### src/rtl/vend_pkg.sv
// Shared types for the multi-channel spiral vending controller: FSM encoding,
// key-code constants and the keypad matrix decode.
package vend_pkg;

    typedef enum logic [1:0] {
        ST_IDLE,
        ST_GET_CNT,
        ST_RUN,
        ST_FAULT
    } state_t;

    localparam logic [3:0] NO_KEY = 4'h0;
    localparam logic [3:0] CANCEL = 4'hA;

    // Exactly one column and one row bit must be set; anything else is no key.
    function automatic logic [3:0] key_decode(input logic [2:0] col, input logic [3:0] row);
        logic [1:0] c;
        logic [2:0] r;
        logic [3:0] res;
        res = NO_KEY;
        case (col)
            3'b100:  c = 2'd1;
            3'b010:  c = 2'd2;
            3'b001:  c = 2'd3;
            default: c = 2'd0;
        endcase
        case (row)
            4'b1000: r = 3'd1;
            4'b0100: r = 3'd2;
            4'b0010: r = 3'd3;
            4'b0001: r = 3'd4;
            default: r = 3'd0;
        endcase
        if (c != 2'd0 && r != 3'd0) begin
            if (r == 3'd4)
                res = (c == 2'd1) ? CANCEL : NO_KEY;
            else
                res = 4'(r - 3'd1) * 4'd3 + 4'(c);
        end
        return res;
    endfunction

    function automatic logic is_digit(input logic [3:0] code);
        return (code >= 4'd1) && (code <= 4'd9);
    endfunction

endpackage

### src/rtl/vend_key_deb.sv
// Keypad decode and debounce: one key_evt pulse per accepted press, re-armed
// only after the keypad has been quiet for KEY_DEB cycles.
module vend_key_deb
    import vend_pkg::*;
#(
    parameter int KEY_DEB = 16
) (
    input  logic       clock_in,
    input  logic       reset_in,
    input  logic [2:0] coluna_in,
    input  logic [3:0] linha_in,
    output logic       key_evt,
    output logic [3:0] key_code
);

    localparam int CW = $clog2(KEY_DEB + 1);

    logic [3:0]    code_now;
    logic [3:0]    code_q;
    logic [CW-1:0] cnt_q;
    logic [CW-1:0] cnt_nx;
    logic          ready_q;
    logic          stable;

    assign code_now = key_decode(coluna_in, linha_in);

    // cnt counts consecutive samples equal to code_q, saturating at KEY_DEB
    always_comb begin
        cnt_nx = cnt_q;
        if (code_now != code_q)
            cnt_nx = CW'(1);
        else if (cnt_q != CW'(KEY_DEB))
            cnt_nx = cnt_q + CW'(1);
    end

    assign stable = (cnt_nx == CW'(KEY_DEB));

    // ready_q starts low so a key held through reset cannot fire
    always_ff @(posedge clock_in or negedge reset_in) begin
        if (!reset_in) begin
            code_q   <= NO_KEY;
            cnt_q    <= '0;
            ready_q  <= 1'b0;
            key_evt  <= 1'b0;
            key_code <= NO_KEY;
        end else begin
            code_q  <= code_now;
            cnt_q   <= cnt_nx;
            key_evt <= 1'b0;
            if (stable && code_now == NO_KEY) begin
                ready_q <= 1'b1;
            end else if (stable && ready_q) begin
                key_evt  <= 1'b1;
                key_code <= code_now;
                ready_q  <= 1'b0;
            end
        end
    end

endmodule

### src/rtl/vend_ctrl_multi.sv
// Multi-channel spiral vending controller: keypad selects channel and turn
// count, the selected channel's sensor pair counts turns, with a per-turn timeout.
module vend_ctrl_multi
    import vend_pkg::*;
#(
    parameter int N_CH    = 4,
    parameter int CNT_W   = 4,
    parameter int KEY_DEB = 16,
    parameter int SNS_DEB = 16,
    parameter int TURN_TO = 4096
) (
    input  logic             clock_in,
    input  logic             reset_in,
    input  logic [2:0]       coluna_in,
    input  logic [3:0]       linha_in,
    input  logic [N_CH-1:0]  sensor1_in,
    input  logic [N_CH-1:0]  sensor2_in,
    output logic [N_CH-1:0]  rele_out,
    output logic             busy_out,
    output logic             fault_out,
    output logic [3:0]       ch_out,
    output logic [CNT_W-1:0] remaining_out
);

    localparam int SW = $clog2(SNS_DEB + 1);
    localparam int TW = $clog2(TURN_TO + 1);
    localparam logic [CNT_W-1:0] CNT_MAX = {CNT_W{1'b1}};

    state_t           state_q, state_nx;
    logic [3:0]       ch_q, ch_nx;
    logic [CNT_W-1:0] rem_q, rem_nx;
    logic             armed_q, armed_nx;
    logic [SW-1:0]    scnt_q, scnt_nx;
    logic [TW-1:0]    tcnt_q, tcnt_nx;
    logic             busy_q, fault_q;

    logic             key_evt;
    logic [3:0]       key_code;
    logic             cancel_evt, digit_evt;
    logic             sel_s1, sel_s2, both_high;
    logic             in_run, turn_done, timed_out;

    vend_key_deb #(.KEY_DEB(KEY_DEB)) u_key (
        .clock_in  (clock_in),
        .reset_in  (reset_in),
        .coluna_in (coluna_in),
        .linha_in  (linha_in),
        .key_evt   (key_evt),
        .key_code  (key_code)
    );

    assign cancel_evt = key_evt && (key_code == CANCEL);
    assign digit_evt  = key_evt && is_digit(key_code);

    // Only the selected channel's sensor pair feeds the turn logic
    always_comb begin
        sel_s1 = 1'b1;
        sel_s2 = 1'b1;
        for (int i = 0; i < N_CH; i++) begin
            if (ch_q == 4'(i + 1)) begin
                sel_s1 = sensor1_in[i];
                sel_s2 = sensor2_in[i];
            end
        end
    end

    assign both_high = sel_s1 & sel_s2;
    assign in_run    = (state_q == ST_RUN);
    assign turn_done = in_run && armed_q && both_high && (scnt_q == SW'(SNS_DEB - 1));
    assign timed_out = (tcnt_q == TW'(TURN_TO - 1));

    always_comb begin
        state_nx = state_q;
        ch_nx    = ch_q;
        rem_nx   = rem_q;
        case (state_q)
            ST_IDLE: begin
                if (digit_evt && key_code <= 4'(N_CH)) begin
                    ch_nx    = key_code;
                    state_nx = ST_GET_CNT;
                end
            end
            ST_GET_CNT: begin
                if (cancel_evt) begin
                    ch_nx    = 4'd0;
                    state_nx = ST_IDLE;
                end else if (digit_evt) begin
                    if (int'(key_code) > int'(CNT_MAX))
                        rem_nx = CNT_MAX;
                    else
                        rem_nx = CNT_W'(key_code);
                    state_nx = ST_RUN;
                end
            end
            ST_RUN: begin
                // Cancel outranks a turn completing in the same cycle
                if (cancel_evt) begin
                    rem_nx   = '0;
                    ch_nx    = 4'd0;
                    state_nx = ST_IDLE;
                end else if (turn_done && rem_q != '0) begin
                    rem_nx = rem_q - CNT_W'(1);
                    if (rem_q == CNT_W'(1)) begin
                        ch_nx    = 4'd0;
                        state_nx = ST_IDLE;
                    end
                end else if (timed_out) begin
                    state_nx = ST_FAULT;
                end
            end
            ST_FAULT: begin
                if (cancel_evt) begin
                    rem_nx   = '0;
                    ch_nx    = 4'd0;
                    state_nx = ST_IDLE;
                end
            end
            default: state_nx = ST_IDLE;
        endcase
    end

    // Arming and both-high debounce; counters are held clear outside RUN
    always_comb begin
        armed_nx = armed_q;
        scnt_nx  = scnt_q;
        tcnt_nx  = '0;
        if (!in_run) begin
            armed_nx = 1'b0;
            scnt_nx  = '0;
        end else begin
            if (!both_high) begin
                armed_nx = 1'b1;
                scnt_nx  = '0;
            end else if (armed_q) begin
                if (turn_done) begin
                    armed_nx = 1'b0;
                    scnt_nx  = '0;
                end else if (scnt_q != SW'(SNS_DEB)) begin
                    scnt_nx = scnt_q + SW'(1);
                end
            end else begin
                scnt_nx = '0;
            end
            if (turn_done)
                tcnt_nx = '0;
            else if (!timed_out)
                tcnt_nx = tcnt_q + TW'(1);
            else
                tcnt_nx = tcnt_q;
        end
    end

    always_ff @(posedge clock_in or negedge reset_in) begin
        if (!reset_in) begin
            state_q <= ST_IDLE;
            ch_q    <= 4'd0;
            rem_q   <= '0;
            armed_q <= 1'b0;
            scnt_q  <= '0;
            tcnt_q  <= '0;
            busy_q  <= 1'b0;
            fault_q <= 1'b0;
        end else begin
            state_q <= state_nx;
            ch_q    <= ch_nx;
            rem_q   <= rem_nx;
            armed_q <= armed_nx;
            scnt_q  <= scnt_nx;
            tcnt_q  <= tcnt_nx;
            busy_q  <= (state_nx == ST_RUN);
            fault_q <= (state_nx == ST_FAULT);
        end
    end

    assign busy_out      = busy_q;
    assign fault_out     = fault_q;
    assign ch_out        = ch_q;
    assign remaining_out = rem_q;

    // Second term drives any parked-between-positions spiral home, except in FAULT
    for (genvar i = 0; i < N_CH; i++) begin : g_rele
        assign rele_out[i] = (in_run && ch_q == 4'(i + 1))
                           | (~sensor1_in[i] & ~sensor2_in[i] & (state_q != ST_FAULT));
    end

endmodule

### config.mk
export PLATFORM = ihp-sg13g2
export DESIGN_NAME = vend_ctrl_multi
export DESIGN_NICKNAME = d
export VERILOG_FILES = /design/src/rtl/vend_pkg.sv /design/src/rtl/vend_key_deb.sv /design/src/rtl/vend_ctrl_multi.sv
export SDC_FILE = /design/constraint.sdc
export NUM_CORES = 1
export LEC_CHECK = 0
export BUFFER_PORTS_ARGS = -buffer_cell sg13g2_buf_2
export CORE_MARGIN = 24
export CORE_UTILIZATION = 25
export DETAILED_ROUTE_END_ITERATION = 7
export GPL_TIMING_DRIVEN = 0
export PLACE_DENSITY = 0.4
export SYNTH_ARGS = -nofsm -noshare
export SYNTH_HDL_FRONTEND = slang
export SYNTH_SLANG_ARGS = --single-unit
export TNS_END_PERCENT = 30
### constraint.sdc
create_clock -name clock_in -period 1.6 [get_ports clock_in]
set_clock_uncertainty 0.05 [all_clocks]
set_input_delay 0.16 -clock clock_in [delete_from_list [all_inputs] [get_ports clock_in]]
set_output_delay 0.16 -clock clock_in [all_outputs]
set_load 0.1 [all_outputs]
Yosys cells after proc, flatten, opt, wreduce, memory -nomap -nowiden

Index checks and enable logic that the tools add are counted.

Register bits: 46
Input port bits: 17
Output and inout bits: 14

Equality and inequality tests: 36
Multiplexer cells: 51
Magnitude comparators: 3
Bitwise gates (word level): 22
Reduce and logical (&&, ||, !) cells: 26
$mul: 1
$add $sub $neg: 6

Operator list:

| kind                                                               | number |
|---|---|
| 4-bit 2-to-1 mux                                                   | 12 |
| 13-bit 2-to-1 mux                                                  | 3 |
| 5-bit 2-to-1 mux                                                   | 7 |
| 4-bit case mux with 3 select lines                                 | 2 |
| 1-bit 2-to-1 mux                                                   | 16 |
| 2-bit 2-to-1 mux                                                   | 8 |
| 1-bit logical AND                                                  | 15 |
| 13-bit by 1-bit adder with 13-bit output (second input constant)   | 1 |
| 13-bit by 12-bit == test with 1-bit output (second input constant) | 1 |
| 4-bit by 1-bit == test with 1-bit output (second input constant)   | 3 |
| 4-bit by 2-bit == test with 1-bit output (second input constant)   | 3 |
| 3-bit case mux with 4 select lines                                 | 1 |
| 5-bit by 1-bit adder with 5-bit output (second input constant)     | 2 |
| 2-bit != test (second input constant)                              | 5 |
| 5-bit != test (second input constant)                              | 2 |
| 1-bit AND                                                          | 9 |
| 1-bit NOT                                                          | 9 |
| 2-bit == test (second input constant)                              | 4 |
| 4-bit by 3-bit == test with 1-bit output (second input constant)   | 2 |
| 4-bit == test (second input constant)                              | 2 |
| 2-bit case mux with 4 select lines                                 | 1 |
| 3-bit == test (second input constant)                              | 2 |
| 3-bit by 2-bit != test with 1-bit output (second input constant)   | 2 |
| 2-bit case mux with 3 select lines                                 | 1 |
| other kinds (26)                                                   | 32 |

Logic depth before layout (Yosys ltp)

Gate-level depths: netlist (run 1).

Depth in word-level cells: 13
Mapped depth: 9
Mapped depth without buffers: 8

Hierarchy

A second synthesis (run 1) with hierarchy kept.

Cells, all modules: 350
Area total of the unflattened synthesis: 5431.9 um2

By module, submodules not included:

| module          | cells an instance | times used | seq. area each (um2) | area an instance (um2) |
|---|---|---|---|---|
| vend_ctrl_multi | 205               | 1          | 1518.7               | 3182.2 |
| vend_key_deb    | 145               | 1          | 734.8                | 2249.7 |

Worst setup path before layout (run 1)

OpenSTA, ideal clock, no wires.

Kind: register -> output
From: reg ch_q[2] (netlist: ch_out[2])
To: out rele_out[3]
Arrival time: 1.448 ns
Stages on the path, launching flop included: 5
Path buffers: 0
Required time: 1.390 ns
Setup slack: -0.058 ns
Path through: dfrbpq_1 -> inv_1 -> nor4_1 -> a21oi_1 -> a21oi_1

Word-level cells in the longest chain between the ends: 3

RTL lines:

| what                                     | line                   | RTL |
|---|---|---|
| start, declared                          | vend_ctrl_multi.sv:30  | `logic [3:0] ch_q, ch_nx;` |
| start signal, assigned                   | vend_ctrl_multi.sv:165 | `ch_q <= ch_nx;` |
| 4-bit by 3-bit == test with 1-bit output | vend_ctrl_multi.sv:182 | `assign rele_out[i] = (in_run && ch_q == 4'(i + 1))` |
| 1-bit logical AND                        | vend_ctrl_multi.sv:182 |  |
| 1-bit bitwise OR                         | vend_ctrl_multi.sv:183 | `\| (~sensor1_in[i] & ~sensor2_in[i] & (state_q != ST_FAULT));` |
| end, declared                            | vend_ctrl_multi.sv:18  | `output logic [N_CH-1:0] rele_out,` |

Every way passes these cells.

Worst setup path after layout (run 1)

From: in linha_in[1]
To: reg u_key.key_code[1]

Word-level cells in the longest chain between the ends: 13

RTL lines:

| what                                                                   | line                  | RTL |
|---|---|---|
| start, declared                                                        | vend_ctrl_multi.sv:15 | `input logic [3:0] linha_in,` |
| 4-bit by 1-bit == test with 1-bit output, or another cell as far along | vend_pkg.sv:27        | `case (row)` |
| 3-bit case mux with 4 select lines (*)                                 | vend_pkg.sv:27        |  |
| 3-bit by 1-bit subtractor with 4-bit output                            | vend_pkg.sv:38        | `res = 4'(r - 3'd1) * 4'd3 + 4'(c);` |
| 4-bit by 2-bit multiplier with 4-bit output                            | vend_pkg.sv:38        |  |
| 4-bit by 2-bit adder with 4-bit output                                 | vend_pkg.sv:38        |  |
| 4-bit 2-to-1 mux                                                       | vend_pkg.sv:35        | `if (r == 3'd4)` |
| 4-bit 2-to-1 mux (*)                                                   | vend_pkg.sv:34        | `if (c != 2'd0 && r != 3'd0) begin` |
| 4-bit != test                                                          | vend_key_deb.sv:30    | `if (code_now != code_q)` |
| 5-bit 2-to-1 mux                                                       | vend_key_deb.sv:30    |  |
| 5-bit == test                                                          | vend_key_deb.sv:36    | `assign stable = (cnt_nx == CW'(KEY_DEB));` |
| 1-bit logical AND                                                      | vend_key_deb.sv:50    | `if (stable && code_now == NO_KEY) begin` |
| 1-bit NOT (no source line)                                             | --                    |  |
| 2-bit AND reduction (no source line)                                   | --                    |  |
| end signal, assigned                                                   | vend_key_deb.sv:54    | `key_code <= code_now;` |
| end, declared                                                          | vend_key_deb.sv:13    | `output logic [3:0] key_code` |

Every way passes the cells marked *; elsewhere a longest branch is shown, timed or not.
A chain may end at the register's enable or synchronous reset.

==> reports/results.tsv, run 1 <==
stage	metric	value	unit
synth	syn nets	354	
global_routing	initial antenna violation count	0	
synth	cell area after synthesis	0.00505	mm²
floorplan	die area	0.0361	mm²
floorplan	Core Box Area	0.0193	mm²
timing	Final Max Tran Viols	0	
synth	count leader, synth	nor2_1	
timing	Final min period	1490	ps
clocking	Worst-Skew Late Latency	170	ps
pwr	maximum vdd drop	4.42	mV
global_routing	GRT Total Usage	3.86	%
timing	measured slew at the worst slew-check pin	314	ps
placement	routability congestion estimate	0.523	
timing	Final Cycle Share	92.9	%
global_routing	vias in the first global route	2605	
critical_path	Worst Setup End Kind	flip-flop	
clocking	clk slew on worst S/H paths	30	ps
detailed_routing	WL per Instance	24.3	µm
clocking	clk sinks	46	
critical_path	WS Path Type	in2reg	
critical_path	worst-case reg-to-reg path depth	9	
synth	top cells by area, synth	dfrbpq_1 (45%), nor2_1 (6.8%), o21ai_1 (4.5%)	
flow_run	Max-cap violations	0	
critical_path	worst setup path end	u_key.key_code[1]	
detailed_routing	First DRT Iteration DRCs	138	
timing	max-fanout violation count	0	
final_layout	NumNets Final	424	
timing	Final Setup Violations	0	
detailed_routing	drt drc	0	
global_routing	remaining global-route overflow	0	
detailed_routing	Pre-antenna DRT Iters	4	
critical_path	RR Endpoint	u_key.key_code[1]	
detailed_routing	vias after detailed routing	2470	
synth	post-synthesis cell type count	35	
floorplan	# Taps	0	
clocking	htree depth	3	
floorplan	starting density of the core	26.1	%
pwr	Design Power	0.00349	W
clocking	CTS tree	built	
synth	Syn Inst Count	337	
synth	Avg Synthesized Cell Area	15.0	µm²
timing	Setup WS post-layout	113	ps
critical_path	R2R Path Start	u_key.cnt_q[1]	
floorplan	io pins	31	
final_layout	Antenna diodes	0	
floorplan	die span in y	190	µm
placement	dpl ws	-287	ps
placement	Port Buf Inserts	27	
critical_path	startpoint type of the worst setup path	input pin	
outcome	status	completed	
final_layout	Filler Cell Count	1352	
floorplan	Site Rows	36	
final_layout	Area Overhead vs Synth	16.1	%
critical_path	WP data required	1610	ps
pwr	cell leakage power	853	nW
pwr	cell area power density	595	mW/mm²
critical_path	Critical path origin	linha_in[1]	
clocking	Longest Clk Path Bufs	2	
clocking	CTS root buf	buf_8	
detailed_routing	WL final	9890	µm
critical_path	Crit Path Max Fanout	8	
synth	top cell type by total area after synthesis	dfrbpq_1	
detailed_routing	Antenna Nets Post-Route	0	
clocking	hold buffers post-CTS	0	
timing	final hold violations	0	
synth	predominant post-synthesis flop cell	dfrbpq_1	
synth	Seq/Total Area, Yosys	44.6	%
synth	Commonest cells post-synth	nor2_1 (47), dfrbpq_1 (46), inv_1 (25), nand2_1 (25), o21ai_1 (25)	
critical_path	CP arrival	1500	ps
timing	Fin Hold WS	220	ps
synth	area share of the largest cell type after synthesis	44.6	%
synth	#FFs+latches synth	46	
global_routing	first-pass GRT wire length	16200	µm
timing	fmax	673	MHz
timing	setup tns final	0	ps
detailed_routing	number of vias per cell	6.07	
timing	max_slew headroom	87.5	%
min_path	hold crit path type	reg2reg	
clocking	total CTS buffers	9	
synth	Synth warnings	1	
placement	HPWL Detailed	7440	µm
floorplan	Die X	190	µm
final_layout	design area	0.00586	mm²
final_layout	layout cell share with drive strength beyond 1	19.4	%
global_routing	largest net degree at the start of global routing	9	
critical_path	Reg2Reg Setup Slack	130	ps
placement	Placed Instance Area	0.00540	mm²
[per-stage QoR]
step	utilization, %	cells
after floorplan	-	337
after global routing	30.3	407
after global placement	27.4	364
final	30.3	407
after CTS	29.5	395
after detailed placement	27.9	378
[metal layers]
metal / vias to the layer above / share of wire [%] / global-route usage [%] / wire length [µm]
Metal1: 1339 / - / - / -
Metal2: 1107 / 50 / 8.74 / 4980
Metal3: 24 / 49 / 6.87 / 4850
Metal4: 0 / 0.62 / 0.0246 / 61
Metal5: - / 0 / 0 / 0
[timing repair]
action,4_1_cts,5_1_grt
cloned,0,0
setup buffers,6,12
endpoints found under the setup margin,26,27
resized for setup,6,18
pin swaps,7,11
[registers in the layout (all words and copies together) (netlist names)]
register / flops
scnt_q: 5
ch_out: 4
fault_out: 1
busy_out: 1
remaining_out: 4
u_key.ready_q: 1
tcnt_q: 13
u_key.cnt_q: 5
state_q: 2
armed_q: 1
u_key.code_q: 4
u_key.key_code: 4
u_key.key_evt: 1
[logic make-up after synthesis]
family	after synthesis	share of synthesized area, %
AND/OR/NAND/NOR	169	30.1
AO/OA/AOI/OAI	58	11.6
flip-flops	46	44.6
buffers and inverters	35	4.96
XOR/XNOR	24	6.90
multiplexers	5	1.87
[critical path, stage by stage]
cell	delay, ps
buf_2	60
buf_2	80
buf_4	110
nor2b_1	110
a22oi_1	140
or4_2	240
nand3_1	70
buf_2	100
nand3_1	90
buf_4	110
mux2_1	120
or2_1	100
[cells in the final DEF (no fill, tap or decap), types with 13 or more instances in the layout]
cell	Yosys	layout
buf_1	5	27
inv_1	25	27
a21oi_1	17	14
dfrbpq_1	46	41
nor3_1	14	13
nand3_1	14	14
buf_2	1	35
xor2_1	13	13
nor2_1	47	44
o21ai_1	25	25
nand2_1	25	23
[final cells by class]
type	instances	area, µm²	area share [%]
buffer	9	109	1.86
clock buffer	9	212	3.62
clock inverter	2	10.9	0.186
inverter	26	143	2.45
multi-input combinational	256	2610	44.6
sequential	46	2260	38.6
timing repair buffer	59	510	8.70
[worst min path at each step]
stage                start               to  slack [ps]  cells past startpoint
2_1_floorplan    scnt_q[4]        scnt_q[4]         200                      2
3_3_place_gp     scnt_q[4]        scnt_q[4]         210                      2
3_5_place_dp     scnt_q[4]        scnt_q[4]         220                      2
4_1_cts        linha_in[0]  u_key.code_q[2]         180                      4
5_1_grt        linha_in[0]  u_key.code_q[2]         240                      5
6_report         scnt_q[4]        scnt_q[4]         220                      2
[where the power goes]
group | internal [W] | total (W) | switching [W]
sequential | 0.00177 | 0.00186 | 0.0000934
combinational | 0.000294 | 0.000907 | 0.000614
clock | 0.000417 | 0.000720 | 0.000301
total | 0.00248 | 0.00349 | 0.00101
No activity file was read; power rests on OpenSTA's default activity.
==> run 2, diff against run 1 <==
--- a/config.mk
+++ b/config.mk
@@ -10,6 +10,7 @@
 export CORE_UTILIZATION = 25
 export DETAILED_ROUTE_END_ITERATION = 7
 export GPL_TIMING_DRIVEN = 0
+export MAX_ROUTING_LAYER = Metal4
 export PLACE_DENSITY = 0.4
 export SYNTH_ARGS = -nofsm -noshare
 export SYNTH_HDL_FRONTEND = slang
==> reports/results.tsv, run 2 (synthesis results as in run 1) <==
stage	metric	value	unit	change
outcome	status	completed		
global_routing	first-pass GRT wire length	16200	µm	-0.22%
critical_path	Crit Path Max Fanout	8		unchanged
min_path	Worst Hold Path Cells	4		+2
timing	max_slew headroom	86.1	%	-1.4 points
placement	Placed Instance Area	0.00540	mm²	unchanged
detailed_routing	Antenna Nets Post-Route	0		unchanged
clocking	total CTS buffers	9		unchanged
clocking	htree depth	3		unchanged
critical_path	WP data required	1610	ps	about the same
critical_path	R2R Path Start	u_key.cnt_q[1]		
critical_path	WS Path Type	in2reg		
clocking	clk slew on worst S/H paths	30	ps	about the same
pwr	maximum vdd drop	4.41	mV	-0.29%
clocking	CTS tree	built		
final_layout	Filler Cell Count	1352		unchanged
floorplan	Core Box Area	0.0193	mm²	unchanged
detailed_routing	number of vias per cell	6.07		about the same
critical_path	Worst Setup End Kind	flip-flop		
timing	measured slew at the worst slew-check pin	350	ps	+36.1 ps
clocking	hold buffers post-CTS	0		unchanged
critical_path	Reg2Reg Setup Slack	120	ps	about the same
placement	routability congestion estimate	0.648		+24%
floorplan	die span in y	190	µm	unchanged
timing	Final Max Tran Viols	0		unchanged
final_layout	max reg flops	13		unchanged
timing	fmax	655	MHz	-2.6%
min_path	Min-Delay Startpoint	linha_in[3]		
clocking	CTS root buf	buf_8		
flow_run	Max-cap violations	0		unchanged
placement	Port Buf Inserts	27		unchanged
global_routing	largest net degree at the start of global routing	9		unchanged
critical_path	max incr delay on CP	260	ps	+20 ps
detailed_routing	Pre-antenna DRT Iters	4		unchanged
floorplan	# Taps	0		unchanged
detailed_routing	drt drc	0		unchanged
min_path	hold crit path type	in2reg		
floorplan	io pins	31		unchanged
min_path	Worst Hold Path EP	u_key.code_q[3]		
timing	final hold violations	0		unchanged
final_layout	most flop-heavy register	tcnt_q		
timing	RSZ-0062 raised after global routing	yes		
placement	HPWL Detailed	7440	µm	unchanged
final_layout	most frequent cells in the layout	nor2_1 (44), dfrbpq_1 (41), buf_2 (36)		
final_layout	commonest non-fill, non-tap cell in the layout	nor2_1		
global_routing	remaining global-route overflow	0		unchanged
critical_path	worst-case reg-to-reg path depth	9		unchanged
detailed_routing	First DRT Iteration DRCs	141		+2.2%
final_layout	design area	0.00583	mm²	-0.59%
final_layout	top flop regs	tcnt_q (13), scnt_q (5), u_key.cnt_q (5)		
final_layout	NumNets Final	420		-0.94%
timing	Fin Hold WS	215	ps	-5.02 ps
detailed_routing	WL final	9830	µm	-0.61%
critical_path	crit path cell chain	buf_4 -> buf_2 -> nor2_2 -> nand2b_1 -> a221oi_1 -> mux2_2 -> o21ai_1 -> xnor2_1 -> nand2b_2 -> or2_1		
final_layout	Area Overhead vs Synth	15.5	%	
clocking	Longest Clk Path Bufs	2		unchanged
critical_path	startpoint type of the worst setup path	input pin		
global_routing	initial antenna violation count	0		unchanged
timing	Final min period	1530	ps	+39.1 ps
floorplan	Die X	190	µm	unchanged
pwr	cell leakage power	855	nW	+0.29%
timing	max-fanout violation count	0		unchanged
pwr	cell area power density	595	mW/mm²	+0.11%
global_routing	GRT Total Usage	5.34	%	+1.5 points
clocking	Worst-Skew Late Latency	170	ps	about the same
global_routing	vias in the first global route	2626		+0.81%
timing	Final Cycle Share	95.4	%	+2.4 points
floorplan	die area	0.0361	mm²	unchanged
critical_path	CP arrival	1530	ps	+30 ps
detailed_routing	vias after detailed routing	2446		-0.97%
final_layout	layout cell share with drive strength beyond 1	19.6	%	+0.19 points
timing	Final Setup Violations	0		unchanged
floorplan	Site Rows	36		unchanged
clocking	clk sinks	46		unchanged
final_layout	Antenna diodes	0		unchanged
critical_path	Crit-path slowest cell	mux2_2		
critical_path	RR Endpoint	u_key.key_code[3]		
detailed_routing	WL per Instance	24.4	µm	+0.38%
floorplan	starting density of the core	26.1	%	unchanged
[run 2: changes by cell type in the layout (fill, tap and decap cells not counted), sizes merged]
| cell | delta |
|---|---|
| buf | -4 |
[run 2: worst max path at each step]
stage / start / to / slack (ps) / cells past startpoint
after floorplan: ch_out[1] / remaining_out[2] / -40 / 9
after global placement: coluna_in[1] / u_key.key_code[3] / -300 / 9
after detailed placement: coluna_in[2] / u_key.key_code[3] / -290 / 9
after CTS: linha_in[1] / u_key.key_code[3] / -10 / 12
after global routing: linha_in[0] / u_key.key_code[3] / -30 / 11
final: linha_in[0] / u_key.cnt_q[0] / 70 / 10
[run 2: cell type report]
type / instances / area [µm²] / area share (%)
Multi-Input combinational cell: 256 / 2610 / 44.9
Sequential cell: 46 / 2260 / 38.8
Timing Repair Buffer: 55 / 474 / 8.13
Clock buffer: 9 / 212 / 3.64
Inverter: 26 / 143 / 2.46
Buffer: 9 / 111 / 1.90
Clock inverter: 2 / 10.9 / 0.187
[run 2: repair_timing]
item | CTS | global route
pin swaps | 7 | 9
setup endpoints to repair | 26 | 27
setup buffers | 6 | 8
gates resized for setup | 6 | 18
[run 2: worst max-delay path, delay by kind of cell]
kind            cells  cell delay (ps)
mux                 1              260
xor+xnor            1              140
buf+inv             2              170
compound gates      2              380
simple gates        4              420
[run 2: metrics by stage]
stage                     util [%]  instances  TNS (ps)  setup WS (ps)  power [W]
after floorplan                  -        337      -141          -36.7    0.00248
after global placement        27.4        364     -3570           -302    0.00270
after detailed placement      27.9        378     -5580           -287    0.00273
after CTS                     29.5        395     -11.8          -11.8    0.00347
after global routing          30.1        403     -46.0          -28.4    0.00365
final                         30.1        403         0           74.0    0.00347
[run 2: routing by layer]
metal | GRT usage [%] | routed length (µm) | share of wire (%)
Metal2 | 8.70 | 4960 | 50
Metal3 | 6.85 | 4780 | 49
Metal4 | 0.0246 | 96 | 0.98
Metal5 | - | 0 | 0
[run 2: report_power, final]
group	internal, W	switching [W]
clock	0.000417	0.000299
sequential	0.00177	0.0000928
combinational	0.000284	0.000610
total	0.00247	0.00100
==> run 3, diff against run 2 <==
--- a/config.mk
+++ b/config.mk
@@ -12,6 +12,7 @@
 export GPL_TIMING_DRIVEN = 0
 export MAX_ROUTING_LAYER = Metal4
 export PLACE_DENSITY = 0.4
+export SETUP_SLACK_MARGIN = 0.1
 export SYNTH_ARGS = -nofsm -noshare
 export SYNTH_HDL_FRONTEND = slang
 export SYNTH_SLANG_ARGS = --single-unit
==> reports/results.tsv, run 3 (synthesis results as in run 1) <==
stage	metric	value	unit	change
placement	Placed Instance Area	0.00541	mm²	+0.13%
floorplan	io pins	31		unchanged
critical_path	RR Endpoint	tcnt_q[10]		
pwr	cell area power density	570	mW/mm²	-4.2%
pwr	internal cell power	0.00252	W	+2.1%
detailed_routing	WL per Instance	23.3	µm	-4.4%
global_routing	initial antenna violation count	0		unchanged
critical_path	Reg2Reg Setup Slack	170	ps	+50 ps
critical_path	worst setup path end	u_key.key_code[0]		
critical_path	worst-case reg-to-reg path depth	9		unchanged
detailed_routing	DR WL Metal4	220	µm	+130%
detailed_routing	Pre-antenna DRT Iters	4		unchanged
timing	RSZ-0062 raised after global routing	yes		
clocking	Longest Clk Path Bufs	2		unchanged
critical_path	Critical path origin	linha_in[0]		
floorplan	# Taps	0		unchanged
timing	max_slew headroom	88.0	%	+1.9 points
clocking	htree depth	3		unchanged
placement	Port Buf Inserts	27		unchanged
placement	dpl ws	-310	ps	-23.1 ps
critical_path	startpoint type of the worst setup path	input pin		
clocking	CTS tree	built		
final_layout	final non-filler cell total	428		+6.2%
detailed_routing	vias after detailed routing	2575		+5.3%
clocking	clk slew on worst S/H paths	30	ps	about the same
pwr	sequential power share	53.0	%	-0.6 points
timing	fmax	675	MHz	+3.0%
global_routing	vias in the first global route	2717		+3.5%
outcome	status	completed		
timing	Final Max Tran Viols	0		unchanged
detailed_routing	drt drc	0		unchanged
flow_run	Max-cap violations	0		unchanged
detailed_routing	Antenna Nets Post-Route	0		unchanged
pwr	cell leakage power	846	nW	-1.1%
floorplan	Die X	190	µm	unchanged
timing	Final Cycle Share	92.6	%	-2.7 points
clocking	clk sinks	46		unchanged
global_routing	GRT Total Usage	5.28	%	-0.060 points
clocking	CTS root buf	buf_8		
final_layout	commonest non-fill, non-tap cell in the layout	buf_1		
critical_path	CP arrival	1480	ps	-50 ps
floorplan	Core Box Area	0.0193	mm²	unchanged
final_layout	Filler Cell Count	1317		-2.6%
global_routing	largest net degree at the start of global routing	9		unchanged
clocking	Worst-Skew Late Latency	170	ps	about the same
detailed_routing	number of vias per cell	6.02		-0.88%
timing	Final min period	1480	ps	-43.9 ps
pwr	maximum vdd drop	7.38	mV	+67%
critical_path	Crit Path Max Fanout	8		unchanged
timing	max-fanout violation count	0		unchanged
pwr	Logic pwr share	27.0	%	+1.2 points
final_layout	Area Overhead vs Synth	22.2	%	
detailed_routing	WL final	9990	µm	+1.5%
placement	placed cells	378		unchanged
final_layout	Antenna diodes	0		unchanged
final_layout	most flop-heavy register	tcnt_q		
floorplan	die area	0.0361	mm²	unchanged
critical_path	WS Path Type	in2reg		
placement	routability congestion estimate	0.640		-1.2%
final_layout	post-layout util	31.9	%	+1.8 points
timing	final hold violations	0		unchanged
floorplan	Site Rows	36		unchanged
global_routing	remaining global-route overflow	0		unchanged
clocking	total CTS buffers	9		unchanged
min_path	hold crit path type	reg2reg		
detailed_routing	Metal3 wire length	4830	µm	+1.1%
pwr	sw frac	28.3	%	-0.55 points
final_layout	top flop regs	tcnt_q (13), scnt_q (5), u_key.cnt_q (5)		
floorplan	starting density of the core	26.1	%	unchanged
final_layout	layout cell share with drive strength beyond 1	20.1	%	+0.49 points
final_layout	most frequent cells in the layout	buf_1 (46), nor2_1 (43), dfrbpq_1 (38)		
timing	Final Setup Violations	0		unchanged
detailed_routing	First DRT Iteration DRCs	115		-18%
critical_path	R2R Path Start	tcnt_q[3]		
final_layout	design area	0.00617	mm²	+5.9%
pwr	Design Power	0.00352	W	+1.4%
global_routing	first-pass GRT wire length	16200	µm	+0.13%
final_layout	NumNets Final	445		+6.0%
floorplan	die span in y	190	µm	unchanged
final_layout	max reg flops	13		unchanged
timing	Setup WS post-layout	118	ps	+43.9 ps
critical_path	WP data required	1600	ps	about the same
timing	measured slew at the worst slew-check pin	301	ps	-48.6 ps
placement	HPWL Detailed	7380	µm	-0.77%
pwr	Clock power frac	20.0	%	-0.7 points
pwr	Net Switching	0.000996	W	-0.55%
detailed_routing	WL Metal2	4930	µm	-0.54%
critical_path	Worst Setup End Kind	flip-flop		
-- run 3: cell count changes in the layout (fill, tap and decap cells not counted), sizes merged --
cell,delta
buf,+25
-- run 3: per-layer routing --
| metal | vias up | GRT usage [%] | share of wire [%] |
|---|---|---|---|
| Metal2 | 1157 | 8.60 | 49 |
| Metal4 | 0 | 0.148 | 2.2 |
| Metal1 | 1378 | - | - |
| Metal5 | - | - | 0 |
| Metal3 | 40 | 6.67 | 48 |
-- run 3: what timing repair did --
| item | 4_1_cts | 5_1_grt |
|---|---|---|
| gates cloned | 0 | 0 |
| setup endpoints to repair | 32 | 31 |
| pin swaps | 11 | 26 |
| gates resized for setup | 10 | 29 |
| setup buffers | 13 | 26 |
| hold buffers | 0 | 0 |
-- run 3: final cells by class --
| cell class | instances | area, µm² | area share [%] |
|---|---|---|---|
| repair buffers | 80 | 769 | 12.5 |
| plain buffers | 9 | 145 | 2.35 |
| inverters | 26 | 143 | 2.32 |
| clock buffers | 9 | 212 | 3.44 |
| clock inverters | 2 | 10.9 | 0.176 |
| flip-flops and latches | 46 | 2270 | 36.8 |
| multi-input cells | 256 | 2620 | 42.5 |
-- run 3: worst min path at each step --
stage / startpoint / end / slack [ps] / cells past startpoint
6_report: scnt_q[4] / scnt_q[4] / 220 / 2
5_1_grt: scnt_q[4] / scnt_q[4] / 240 / 2
4_1_cts: linha_in[3] / u_key.code_q[3] / 200 / 4
3_5_place_dp: scnt_q[4] / scnt_q[4] / 210 / 2
3_3_place_gp: scnt_q[4] / scnt_q[4] / 210 / 2
2_1_floorplan: scnt_q[4] / scnt_q[4] / 200 / 2
-- run 3: power by group through the flow --
stage	Combinational (W)	Clock, W	Sequential [W]
floorplan	0.000444	0	0.00204
global placement	0.000836	0	0.00186
detailed placement	0.000854	0	0.00187
CTS	0.000887	0.000737	0.00186
global route	0.00105	0.000777	0.00188
finish	0.000950	0.000704	0.00186
-- run 3: metrics by stage --
stage	setup TNS (ps)	hold slack [ps]
2_1_floorplan	0	199
3_3_place_gp	-3570	206
3_5_place_dp	-5400	212
4_1_cts	0	202
5_1_grt	0	241
6_report	0	217
-- run 3: worst max-delay path, cell delays in order --
cell      delay, ps
buf_4            60
buf_8            80
nor2_2           70
nand2b_1        100
a221oi_1        200
mux2_2          240
o21ai_1         160
buf_1           110
buf_1            80
inv_1            60
a22oi_1         100
o21ai_1          70
